$ cat src/rtl/otter_fetch_queue.sv
// OTTER RV32I fetch front end: owns the fetch PC, issues credit-limited imem requests and
// queues returned words with their PCs for decode. Optional perf counters: OTTER_FETCH_PERF_CNT_EN.
module otter_fetch_queue #(
    parameter logic [31:0] RESET_PC        = 32'h0000_0000,
    parameter int          QUEUE_DEPTH     = 4,
    parameter int          MAX_OUTSTANDING = 2
) (
    input  logic        i_clk,
    input  logic        i_reset,
    input  logic        i_redirect,
    input  logic [31:0] i_redirect_pc,
    output logic        o_imem_req,
    output logic [31:0] o_imem_addr,
    input  logic        i_imem_gnt,
    input  logic        i_imem_rvalid,
    input  logic [31:0] i_imem_rdata,
    output logic        o_if_valid,
    output logic [31:0] o_if_ir,
    output logic [31:0] o_if_pc,
    input  logic        i_de_ready,
    output logic [31:0] o_perf_redirects,
    output logic [31:0] o_perf_starve
);
    localparam int AW = $clog2(QUEUE_DEPTH);
    localparam int OW = $clog2(MAX_OUTSTANDING + 1);

    logic [31:0]   r_fetch_pc;
    logic [31:0]   r_rsp_pc;
    logic [OW-1:0] r_outstanding;
    logic [OW-1:0] r_drop_cnt;
    logic [AW-1:0] r_wptr;
    logic [AW-1:0] r_rptr;
    logic [AW:0]   r_count;
    logic [31:0]   r_q_ir [QUEUE_DEPTH];
    logic [31:0]   r_q_pc [QUEUE_DEPTH];

    logic [31:0] w_redirect_pc;
    logic [31:0] w_inflight;
    logic        w_grant;
    logic        w_rsp;
    logic        w_push;
    logic        w_pop;
    logic        w_unused;

    assign w_redirect_pc = {i_redirect_pc[31:2], 2'b00};
    assign w_unused      = ^i_redirect_pc[1:0];

    // Queue slots are reserved at request time, so a returning word always has room.
    assign w_inflight = 32'(r_count) + 32'(r_outstanding);
    assign o_imem_req = !i_reset && !i_redirect
                        && (w_inflight < 32'(QUEUE_DEPTH))
                        && (32'(r_outstanding) < 32'(MAX_OUTSTANDING));
    assign o_imem_addr = r_fetch_pc;

    assign w_grant = o_imem_req && i_imem_gnt;
    assign w_rsp   = i_imem_rvalid && (r_outstanding != '0);
    assign w_push  = w_rsp && (r_drop_cnt == '0) && !i_redirect;

    assign o_if_valid = (r_count != '0);
    assign w_pop      = o_if_valid && i_de_ready && !i_redirect;
    assign o_if_ir    = o_if_valid ? r_q_ir[r_rptr] : '0;
    assign o_if_pc    = o_if_valid ? r_q_pc[r_rptr] : '0;

    always_ff @(posedge i_clk) begin
        if (i_reset) begin
            r_fetch_pc    <= RESET_PC;
            r_rsp_pc      <= RESET_PC;
            r_outstanding <= '0;
            r_drop_cnt    <= '0;
            r_wptr        <= '0;
            r_rptr        <= '0;
            r_count       <= '0;
        end else begin
            r_outstanding <= r_outstanding + OW'(w_grant) - OW'(w_rsp);
            if (i_redirect) begin
                // Everything still in flight belongs to the old path and must be skipped.
                r_fetch_pc <= w_redirect_pc;
                r_rsp_pc   <= w_redirect_pc;
                r_drop_cnt <= r_outstanding - OW'(w_rsp);
                r_wptr     <= '0;
                r_rptr     <= '0;
                r_count    <= '0;
            end else begin
                if (w_grant) begin
                    r_fetch_pc <= r_fetch_pc + 32'd4;
                end
                if (w_rsp && (r_drop_cnt != '0)) begin
                    r_drop_cnt <= r_drop_cnt - OW'(1);
                end
                if (w_push) begin
                    r_rsp_pc <= r_rsp_pc + 32'd4;
                    r_wptr   <= r_wptr + AW'(1);
                end
                if (w_pop) begin
                    r_rptr <= r_rptr + AW'(1);
                end
                case ({w_push, w_pop})
                    2'b10:   r_count <= r_count + (AW+1)'(1);
                    2'b01:   r_count <= r_count - (AW+1)'(1);
                    default: r_count <= r_count;
                endcase
            end
        end
    end

    always_ff @(posedge i_clk) begin
        if (w_push) begin
            r_q_ir[r_wptr] <= i_imem_rdata;
            r_q_pc[r_wptr] <= r_rsp_pc;
        end
    end

`ifndef SYNTHESIS
    always_ff @(posedge i_clk) begin
        if (!i_reset) begin
            assert (!(i_imem_rvalid && (r_outstanding == '0)));
        end
    end
`endif

`ifdef OTTER_FETCH_PERF_CNT_EN
    logic [31:0] r_perf_redirects;
    logic [31:0] r_perf_starve;

    always_ff @(posedge i_clk) begin
        if (i_reset) begin
            r_perf_redirects <= '0;
            r_perf_starve    <= '0;
        end else begin
            if (i_redirect && (r_perf_redirects != '1)) begin
                r_perf_redirects <= r_perf_redirects + 32'd1;
            end
            if (!o_if_valid && !i_redirect && (r_perf_starve != '1)) begin
                r_perf_starve <= r_perf_starve + 32'd1;
            end
        end
    end

    assign o_perf_redirects = r_perf_redirects;
    assign o_perf_starve    = r_perf_starve;
`else
    assign o_perf_redirects = '0;
    assign o_perf_starve    = '0;
`endif

endmodule

$ cat config.mk
export PLATFORM = ihp-sg13g2
export DESIGN_NAME = otter_fetch_queue
export DESIGN_NICKNAME = d
export VERILOG_FILES = /design/src/rtl/otter_fetch_queue.sv
export SDC_FILE = /design/constraint.sdc
export NUM_CORES = 1
export LEC_CHECK = 0
export BUFFER_PORTS_ARGS = -buffer_cell sg13g2_buf_4
export CORE_ASPECT_RATIO = 1.2
export CORE_UTILIZATION = 56
export DETAILED_ROUTE_END_ITERATION = 8
export PLACE_DENSITY_LB_ADDON = 0.1
export SYNTH_ARGS = -nofsm -noshare
export SYNTH_HDL_FRONTEND = slang
export SYNTH_SLANG_ARGS = --single-unit
$ cat constraint.sdc
create_clock -name i_clk -period 3.5 [get_ports i_clk]
set_input_delay 0.175 -clock i_clk [delete_from_list [all_inputs] [get_ports i_clk]]
set_output_delay 0.175 -clock i_clk [all_outputs]
set_load 0.1 [all_outputs]
==> results of run 1 <==
[registers in the layout (all words and copies together) (netlist names), named ones only]
register,flops
r_outstanding,2
r_drop_cnt,2
r_count,3
r_q_ir,128
r_rsp_pc,30
o_imem_addr,30
r_wptr,2
r_q_pc,120
r_rptr,2
[cell type report]
| class | count | area, sq um |
|---|---|---|
| repair buffers | 267 | 3106 |
| clock buffers | 58 | 2435 |
| inverters | 11 | 67.13 |
| fillers | 2284 | 15860 |
| clock inverters | 1 | 5.443 |
| tie cells | 389 | 2823 |
| multi-input cells | 717 | 11050 |
| flip-flops and latches | 321 | 15730 |
[logic make-up after synthesis]
logic type	synth area share [%]
buffers and inverters	8.133
other	0.04978
xor gates and xnor gates	2.638
muxes	23.35
AOI/OAI and AO/OA	3.739
and+or+nand+nor	8.164
DFF	53.93
[how the worst min path moves through the flow]
stage | from | to | slack [ns] | depth (start not counted)
3_5_place_dp | r_q_pc[2][23] | r_q_pc[2][23] | 0.28 | 2
6_report | i_reset | r_drop_cnt[0] | 0.03 | 2
2_1_floorplan | r_q_pc[2][23] | r_q_pc[2][23] | 0.26 | 2
4_1_cts | i_reset | r_outstanding[1] | 0.005 | 2
3_3_place_gp | r_q_pc[2][23] | r_q_pc[2][23] | 0.27 | 2
5_1_grt | i_reset | r_drop_cnt[0] | 0.004 | 2
[layout by cell type, fill, tap and decap left out, types with 22 or more instances in the layout]
master    count
tielo        68
nand3_1      22
o21ai_1      41
buf_4       161
xnor2_1      28
and2_1       72
mux2_1      245
buf_16       49
xor2_1       25
a21oi_1      64
dfrbpq_1    321
nand4_1      24
nand2_1      24
mux4_1       62
buf_1       106
tiehi       321
[synthesized netlist by cell type (all sizes together)]
cell	n	area (sq um)
o21ai	41	372.0
a221oi	1	14.52
or2	5	45.36
nand3	22	199.6
and2	72	653.2
xor2	25	362.9
or4	1	14.52
a22oi	3	32.55
inv	11	67.13
mux2	245	4445
a21o	6	76.20
nor2b	1	9.072
xnor2	28	406.4
or3	3	38.10
mux4	62	2362
nand2	24	174.2
nand4	24	261.3
buf	192	2304
nor2	21	152.4
nor3	11	121.6
a21oi	65	595.1
tielo	1	7.258
nand3b	3	38.10
dfrbpq	321	15730
and3	12	152.4
nor4	23	272.2
tiehi	1	7.258
and4	14	203.2
nand2b	5	45.36
[critical path, stage by stage, from the launching register on]
cell,delay [ns]
dfrbpq_1,0.25
o21ai_1,0.20
nor3_2,0.21
nand2b_1,0.11
nor2_1,0.43
buf_1,0.24
buf_1,0.30
mux2_1,0.23
[report_power, final]
group	internal, mW	switching [mW]
Combinational	0.285	0.412
Clock	2.21	1.09
Sequential	5.23	0.0960
Total	7.73	1.59
[routing by layer]
layer / vias up / GRT usage [%] / part of all wire (%)
Metal5: - / 0 / 0
Metal2: 4429 / 22.45 / 53
Metal4: 0 / 0.03729 / 1.3
Metal1: 5330 / - / -
Metal3: 101 / 15.41 / 45
==> results.yml, run 1 <==
detailed_routing:
  first_pass_iters: 4
  drt_first_iter_violations: 424
  drcViolationCount: 0
  wl_metal3_mm: 22.44
  avgRoutedWirePerCell_microns: 28.06
  drt-total-wl_mm: 49.50
  antenna_left: 0
  viasPerCell: 5.590
  wl_metal4_microns: 641
  wl_metal2_mm: 26.42
  vias: 9860
synthesis:
  syn_area_per_cell_sq_um: 23.46
  yosysSeqAreaShare_pct: 53.93
  syn-cell-area_sq_um: 29160
  yosysWarnings: 1
  synthCells: 1243
  yosysUniqueCellTypes: 38
  yosys_register_bits: 321
timing:
  drv_fanout: 0
  setup_slack_ns: 1.398
  finalCriticalPeriod_ns: 2.102
  fmax_ghz: 0.4757
  setup_viol: 0
  holdWs_ns: 0.02992
  finalSetupTns_ns: 0
  hold_viol_final: 0
  finalCritPeriodShare_pct: 60.06
  worst_pin_slew_ns: 0.5522
  rsz0062_at_grt: "false"
  final-max-slew-violation-count: 0
  relSlewSlack_pct: 77.98
  skew_ns: 0.008356
final_layout:
  synthToLayoutAreaGrowth_pct: 20.75
  final_core_util_pct: 68.95
  instances_no_fill: 1764
  fin_area_sq_um: 35210
  final_nets: 1827
  drive_gt1_share_pct: 12.87
  antenna_cells: 0
global_routing:
  grt_pass1_vias: 10820
  gr-total-overflow: 0
  grt_max_degree: 9
  grt_antenna_before_repair: 0
  grt_first_pass_wirelength_mm: 76.45
  grt_usage_pct: 9.326
clocking:
  cts.sink_count: 321
  hold_buffers: 0
  cts_max_level: 3
  cts_setup_buffers: 0
  clk_path_buf_depth: 3
  clock-root-buffer: "buf_8"
  post_cts_resized: 0
  clk_latency_ns: 0.32
  cts_buffers: 50
  cts_tree: "done"
  clk_pin_slew_ns: 0.03
floorplanning:
  ios: 232
  tapCellCount: 0
  die_width_microns: 243.3
  core_area_sq_um: 51070
  die_y_microns: 285.0
  die_area_sq_um: 69330
  row_count: 65
  initial_core_util_pct: 57.10
pwr:
  ir_worst_vdd_mv: 4.388
  fin_total_pwr_mw: 9.321
  cellPowerDensity_nw_per_um2: 264.7
  leakagePower_nw: 1229
worst_setup_path:
  worstPathMaxFanout: 8
  start_kind: "flip-flop"
  crit_end: "r_q_pc[0][19]"
  reg2reg_depth: 7
  end_kind: "flip-flop"
  r2r_slack_ns: 1.40
  rr_endpoint: "r_q_pc[0][19]"
  critPathKind: "flip-flop to flip-flop"
  critPathRequiredTime_ns: 3.69
  crit_arrival_ns: 2.30
  timing.rr.start: "r_outstanding[1]"
  setup.worst_path.start: "r_outstanding[1]"
placement:
  place_area_sq_um: 32770
  place_congestion: 0.5492
  place_inst: 1705
  io_buffers: 161
  post-place-ws_ns: 1.411
  dp_hpwl_mm: 38.15
status:
  status: "completed"
job:
  drv_cap: 0
worst_hold_path:
  hold_path_class: "primary input to flip-flop"
Note: power is estimated with default switching activity, not from simulation.
==> run 2: changes to the inputs <==
- CORE_UTILIZATION: 56 -> 52
- clock period: 3.5 -> 1.8 ns (I/O delays scaled with it)
==> run 2 against run 1 <==
Against the previous run:
- setup slack worse by 1.3 ns
- non-clock buffer count up 63
- via count rose by 2.4%
- count of clock-buffer cells in the layout unchanged
- core utilization shrank 3.7 points
- sequential power up 95%
- clock skew grew 0.0047 ns
- sequential share of layout area down 1.2 points
==> results.yml, run 2 (same netlist as run 1, synthesis figures left out) <==
global_routing:
  metal4_usage_pct: 0.02913
  grt_use_metal3_pct: 14.55
  gr-total-overflow: 0
  grt_max_degree: 9
  grt_busiest_layer: "Metal2"
  grt_first_pass_wirelength_mm: 79.15
  grt_usage_pct: 9.007
  grt_pass1_vias: 11100
  grt_antenna_before_repair: 0
  use_metal2_pct: 22.13
pwr:
  ir_worst_vdd_mv: 7.094
  leakagePower_nw: 1468
  cellPowerDensity_nw_per_um2: 502.7
  fin_total_pwr_mw: 18.18
floorplanning:
  die_y_microns: 294.4
  initial_core_util_pct: 52.64
  die_width_microns: 251.2
  tapCellCount: 0
  row_count: 68
  core_area_sq_um: 55400
  die_area_sq_um: 73950
  ios: 232
timing:
  fmax_ghz: 0.6042
  relSlewSlack_pct: 86.03
  finalCritPeriodShare_pct: 91.94
  final-max-slew-violation-count: 0
  finalCriticalPeriod_ns: 1.655
  rsz0062_at_grt: "true"
  hold_viol_final: 0
  finalSetupTns_ns: 0
  worst_pin_slew_ns: 0.3502
  setup_slack_ns: 0.1450
  drv_fanout: 0
  holdWs_ns: 0.02081
  setup_viol: 0
  skew_ns: 0.01310
job:
  drv_cap: 0
worst_hold_path:
  holdPathEnd: "r_rsp_pc[2]"
  min_from: "i_redirect_pc[2]"
  hold_path_class: "primary input to flip-flop"
  min_path_cells: 3
final_layout:
  drive_gt1_share_pct: 14.29
  largest_register_ffs: 128
  largest_register: "r_q_ir"
  final_nets: 1890
  final_core_util_pct: 65.30
  fin_area_sq_um: 36170
  synthToLayoutAreaGrowth_pct: 24.05
  top_regs: "r_q_ir (128), r_q_pc (120)"
  n_fill_cell: 2532
  final_common_cell: "tiehi"
  layout_common_cells: "321 x tiehi, 320 x dfrbpq_1, 245 x mux2_1"
  instances_no_fill: 1827
  antenna_cells: 0
detailed_routing:
  drt-total-wl_mm: 50.89
  viasPerCell: 5.525
  wl_metal3_mm: 22.59
  antenna_left: 0
  avgRoutedWirePerCell_microns: 27.85
  first_pass_iters: 4
  vias: 10090
  wl_metal2_mm: 27.72
  drcViolationCount: 0
  wl_metal4_microns: 582
  drt_first_iter_violations: 543
worst_setup_path:
  critPathRequiredTime_ns: 2.01
  critPathKind: "flip-flop to flip-flop"
  crit_arrival_ns: 1.86
  start_kind: "flip-flop"
  critPathSlowestCell: "dlygate4sd3_1"
  worstPathMaxFanout: 6
  end_kind: "flip-flop"
  critPathMaxStageDelay_ns: 0.38
  cp_cell_sequence: "and4_1, nand4_1, nor4_2, a21o_1, a21oi_1, dlygate4sd3_1"
  r2r_slack_ns: 0.15
  reg2reg_depth: 6
  rr_endpoint: "o_imem_addr[31]"
  timing.rr.start: "o_imem_addr[8]"
  setup.worst_path.start: "o_imem_addr[8]"
placement:
  io_buffers: 161
  post-place-ws_ns: 0.2503
  place_inst: 1728
  place_congestion: 0.5462
  place_area_sq_um: 33050
  dp_hpwl_mm: 39.26
clocking:
  clk_path_buf_depth: 3
  clk_pin_slew_ns: 0.03
  cts_max_level: 3
  clock-root-buffer: "buf_8"
  clk_latency_ns: 0.33
  cts.sink_count: 321
  cts_tree: "done"
  cts_buffers: 50
status:
  status: "completed"
## run 2: worst max path at each step
stage / slack [ns] / depth (start not counted) / to
floorplan: 0.22 / 8 / o_imem_addr[21]
global placement: 0.25 / 7 / r_q_ir[0][30]
detailed placement: 0.25 / 7 / r_q_ir[0][29]
CTS: 0.02 / 5 / o_if_ir[28]
global route: 0.006 / 8 / o_imem_addr[31]
finish: 0.15 / 6 / o_imem_addr[31]
## run 2: routing by layer
metal   vias up  share of wire [%]
Metal3       98                 44
Metal2     4531                 54
Metal4        0                1.1
Metal1     5465                  -
Metal5        -                  0
## run 2: critical path: cells and delay by family (launching register included)
family | cells | cell delay (ns)
compound gates | 2 | 0.20
buf+inv | 1 | 0.38
flops | 1 | 0.25
simple gates | 3 | 0.70
## run 2: final cells by class
cell class / count / area [sq um] / share of cell area [%]
clock buffer: 58 / 2435 / 6.732
multi-input combinational: 717 / 11060 / 30.57
sequential: 321 / 15730 / 43.48
timing repair buffer: 330 / 4055 / 11.21
clock inverter: 1 / 5.443 / 0.01505
tie: 389 / 2823 / 7.805
inverter: 11 / 67.13 / 0.1856
## run 2: what timing repair did
| item | CTS | global route |
|---|---|---|
| setup endpoints to repair | 0 | 12 |
| setup buffers | 0 | 0 |
| hold buffers | 40 | 0 |
| endpoints found under the hold margin | 141 | 0 |
| resized for setup | 0 | 4 |
## run 2: where the power goes
part / switching, mW / internal (mW)
clock network: 2.10 / 4.30
logic: 0.820 / 0.603
registers: 0.187 / 10.2
total: 3.11 / 15.1
==> run 3: changes to the inputs <==
- ABC_AREA: unset -> 1
==> run 3 against run 2 <==
Against the previous run:
- register-to-register slack lost 0.63 ns
- the run now ends with setup timing unresolved
- largest cell class unchanged
- maximum frequency shrank 28%
- sequential cell count is the same
- largest power group unchanged
==> results.yml, run 3 <==
detailed_routing:
  viasPerCell: 5.309
  antenna_left: 0
  avgRoutedWirePerCell_microns: 21.80
  wl_metal2_mm: 32.40
  drcViolationCount: 0
  drt-total-wl_mm: 59.42
  drt_first_iter_violations: 631
  vias: 14470
  dr.max_layer_used: "Metal4"
  wl_metal4_mm: 1.867
  first_pass_iters: 5
  wl_metal3_mm: 25.15
final_layout:
  antenna_cells: 0
  final_nets: 2789
  final_common_cell: "tiehi"
  layout_common_cells: "321 x tiehi, 311 x dfrbpq_1, 283 x a21oi_1"
  regArea_sq_um: 15740
  drive_gt1_share_pct: 11.67
  largest_register: "r_q_ir"
  synthToLayoutAreaGrowth_pct: 32.49
  largest_register_ffs: 128
  top_regs: "r_q_ir (128), r_q_pc (120)"
  final_core_util_pct: 69.56
  n_fill_cell: 2688
  instances_no_fill: 2726
  multiInputGateArea_sq_um: 10870
worst_setup_path:
  critPathSlowestCell: "dfrbpq_2"
  crit_path_frequent_cell: "nor3_2"
  cp.buffers_inverters: 3
  path_delay_family: "simple AND/OR/NAND/NOR gates"
  crit_arrival_ns: 2.48
  critPathMaxStageDelay_ns: 0.19
  end_kind: "flip-flop"
  start_kind: "flip-flop"
  critPathRequiredTime_ns: 1.99
  critPathKind: "flip-flop to flip-flop"
  cp_cell_sequence: "nand2_2, nor3_2, nand4_1, nor3_2, nand4_1, buf_2, nor3_2, nand4_1, nor3_2, nand3_1, nor3_2, nand3_1, buf_4, nor3_2, buf_1, nand3_1, nand3_1, a21oi_1"
  worstPathMaxFanout: 4
clocking:
  cts.sink_count: 321
  cts_tree: "done"
  cts_buffers: 50
  clk_path_buf_depth: 3
  clk_pin_slew_ns: 0.03
  clk_latency_ns: 0.32
  clock-root-buffer: "buf_8"
  cts_max_level: 3
timing:
  hold_viol_final: 0
  final-max-slew-violation-count: 0
  drv_fanout: 0
  finalCriticalPeriod_ns: 2.284
  setup_slack_ns: -0.4835
  skew_ns: 0.009018
  finalSetupTns_ns: -5.666
  worst_pin_slew_ns: 0.3512
  finalCritPeriodShare_pct: 126.9
  relSlewSlack_pct: 85.99
  fmax_ghz: 0.4379
  rsz0062_at_grt: "true"
  setup_viol: 21
  holdWs_ns: 0.01975
floorplanning:
  initial_core_util_pct: 52.51
  die_area_sq_um: 73780
  row_count: 68
  tapCellCount: 0
  ios: 232
  die_width_microns: 250.9
  die_y_microns: 294.1
  core_area_sq_um: 55400
synthesis:
  yosysSeqAreaShare_pct: 54.07
  synth_common_cells: "321 x dfrbpq_1, 283 x a21oi_1, 269 x nand2_1"
  yosys_register_bits: 321
  yosys.area.top_type: "dfrbpq_1"
  synth_flop_cell: "dfrbpq_1"
  syn_area_per_cell_sq_um: 14.85
  synthCells: 1959
  synth_top_area_share_pct: 54.07
  synthTopCellsByArea: "dfrbpq_1 54%, a21oi_1 8.8%, o21ai_1 8.2%"
  yosysWarnings: 1
  synth.most_common_cell: "dfrbpq_1"
  yosysUniqueCellTypes: 28
  syn-cell-area_sq_um: 29090
status:
  failed_checks: "setup timing"
  status: "complete, but fails checks"
global_routing:
  grt_max_degree: 9
  gr-total-overflow: 0
  grt_antenna_before_repair: 0
  grt_pass1_vias: 14730
  grt_usage_pct: 10.42
  grt_first_pass_wirelength_mm: 93.87
placement:
  io_buffers: 161
  post-place-ws_ns: -0.4219
  place_inst: 2603
  place_congestion: 0.5342
  dp_hpwl_mm: 45.61
worst_hold_path:
  hold_path_class: "primary input to flip-flop"
pwr:
  leakagePower_nw: 1296
  cellPowerDensity_nw_per_um2: 480.9
  ir_worst_vdd_mv: 14.69
job:
  drv_cap: 0
==> run 3: path summary, 6_finish.rpt <==
kind / endpoint / slack [ns] / cells after the start / start
hold / removal: r_q_ir[3][21] / 0.02 / 3 / i_imem_rdata[21]
hold reg to reg: r_q_pc[1][31] / 0.28 / 2 / r_q_pc[1][31]
setup / recovery: o_imem_addr[31] / -0.48 / 18 / o_imem_addr[3]
setup reg to reg: o_imem_addr[31] / -0.48 / 18 / o_imem_addr[3]
==> run 3: kinds of logic (layout without fill, tap and decap cells) <==
logic type                after synthesis  in the layout  synth area share, %
other                                   2            389              0.04991
and+or+nand+nor                       655            655                18.53
xor gates and xnor gates                8              8               0.3992
AOI/OAI and AO/OA                     575            575                18.14
buffers and inverters                 397            777                8.752
muxes                                   1              1              0.06238
DFF                                   321            321                54.07
==> run 3: what timing repair did <==
action,4_1_cts,5_1_grt
endpoints found under the hold margin,81,0
hold buffers,39,0
setup buffers,41,13
resized for setup,8,40
pin swaps,5,21
setup endpoints to repair,48,101
==> run 3: power breakdown <==
part / internal (mW) / switching, mW
sequential: 10.3 / 0.177
clock: 4.30 / 2.17
combinational: 0.529 / 1.01
==> run 3: tightest hold or removal path, stage by stage <==
cell	delay [ns]
buf_4	0.06
inv_1	0.08
a21oi_1	0.08
==> run 3: metrics by stage <==
stage / power [mW] / area, sq um
floorplan: 11.69 / 31920
global placement: 12.00 / 35130
detailed placement: 12.05 / 35130
CTS: 18.56 / 38510
global route: 19.04 / 38540
finish: 18.53 / 38540
==> run 3: area by class of cell <==
type,count,share of cell area [%]
sequential,321,40.85
multi-input combinational,1239,28.22
timing repair buffer,518,14.36
tie,389,7.326
clock buffer,58,6.319
inverter,200,2.910
clock inverter,1,0.01412
==> run 3: layer usage <==
layer   global-route usage, %  vias to the layer above
Metal1                      -                     7760
Metal2                  26.34                     6417
Metal3                  16.03                      296
Metal4                 0.3153                        0
Metal5                      0                        -
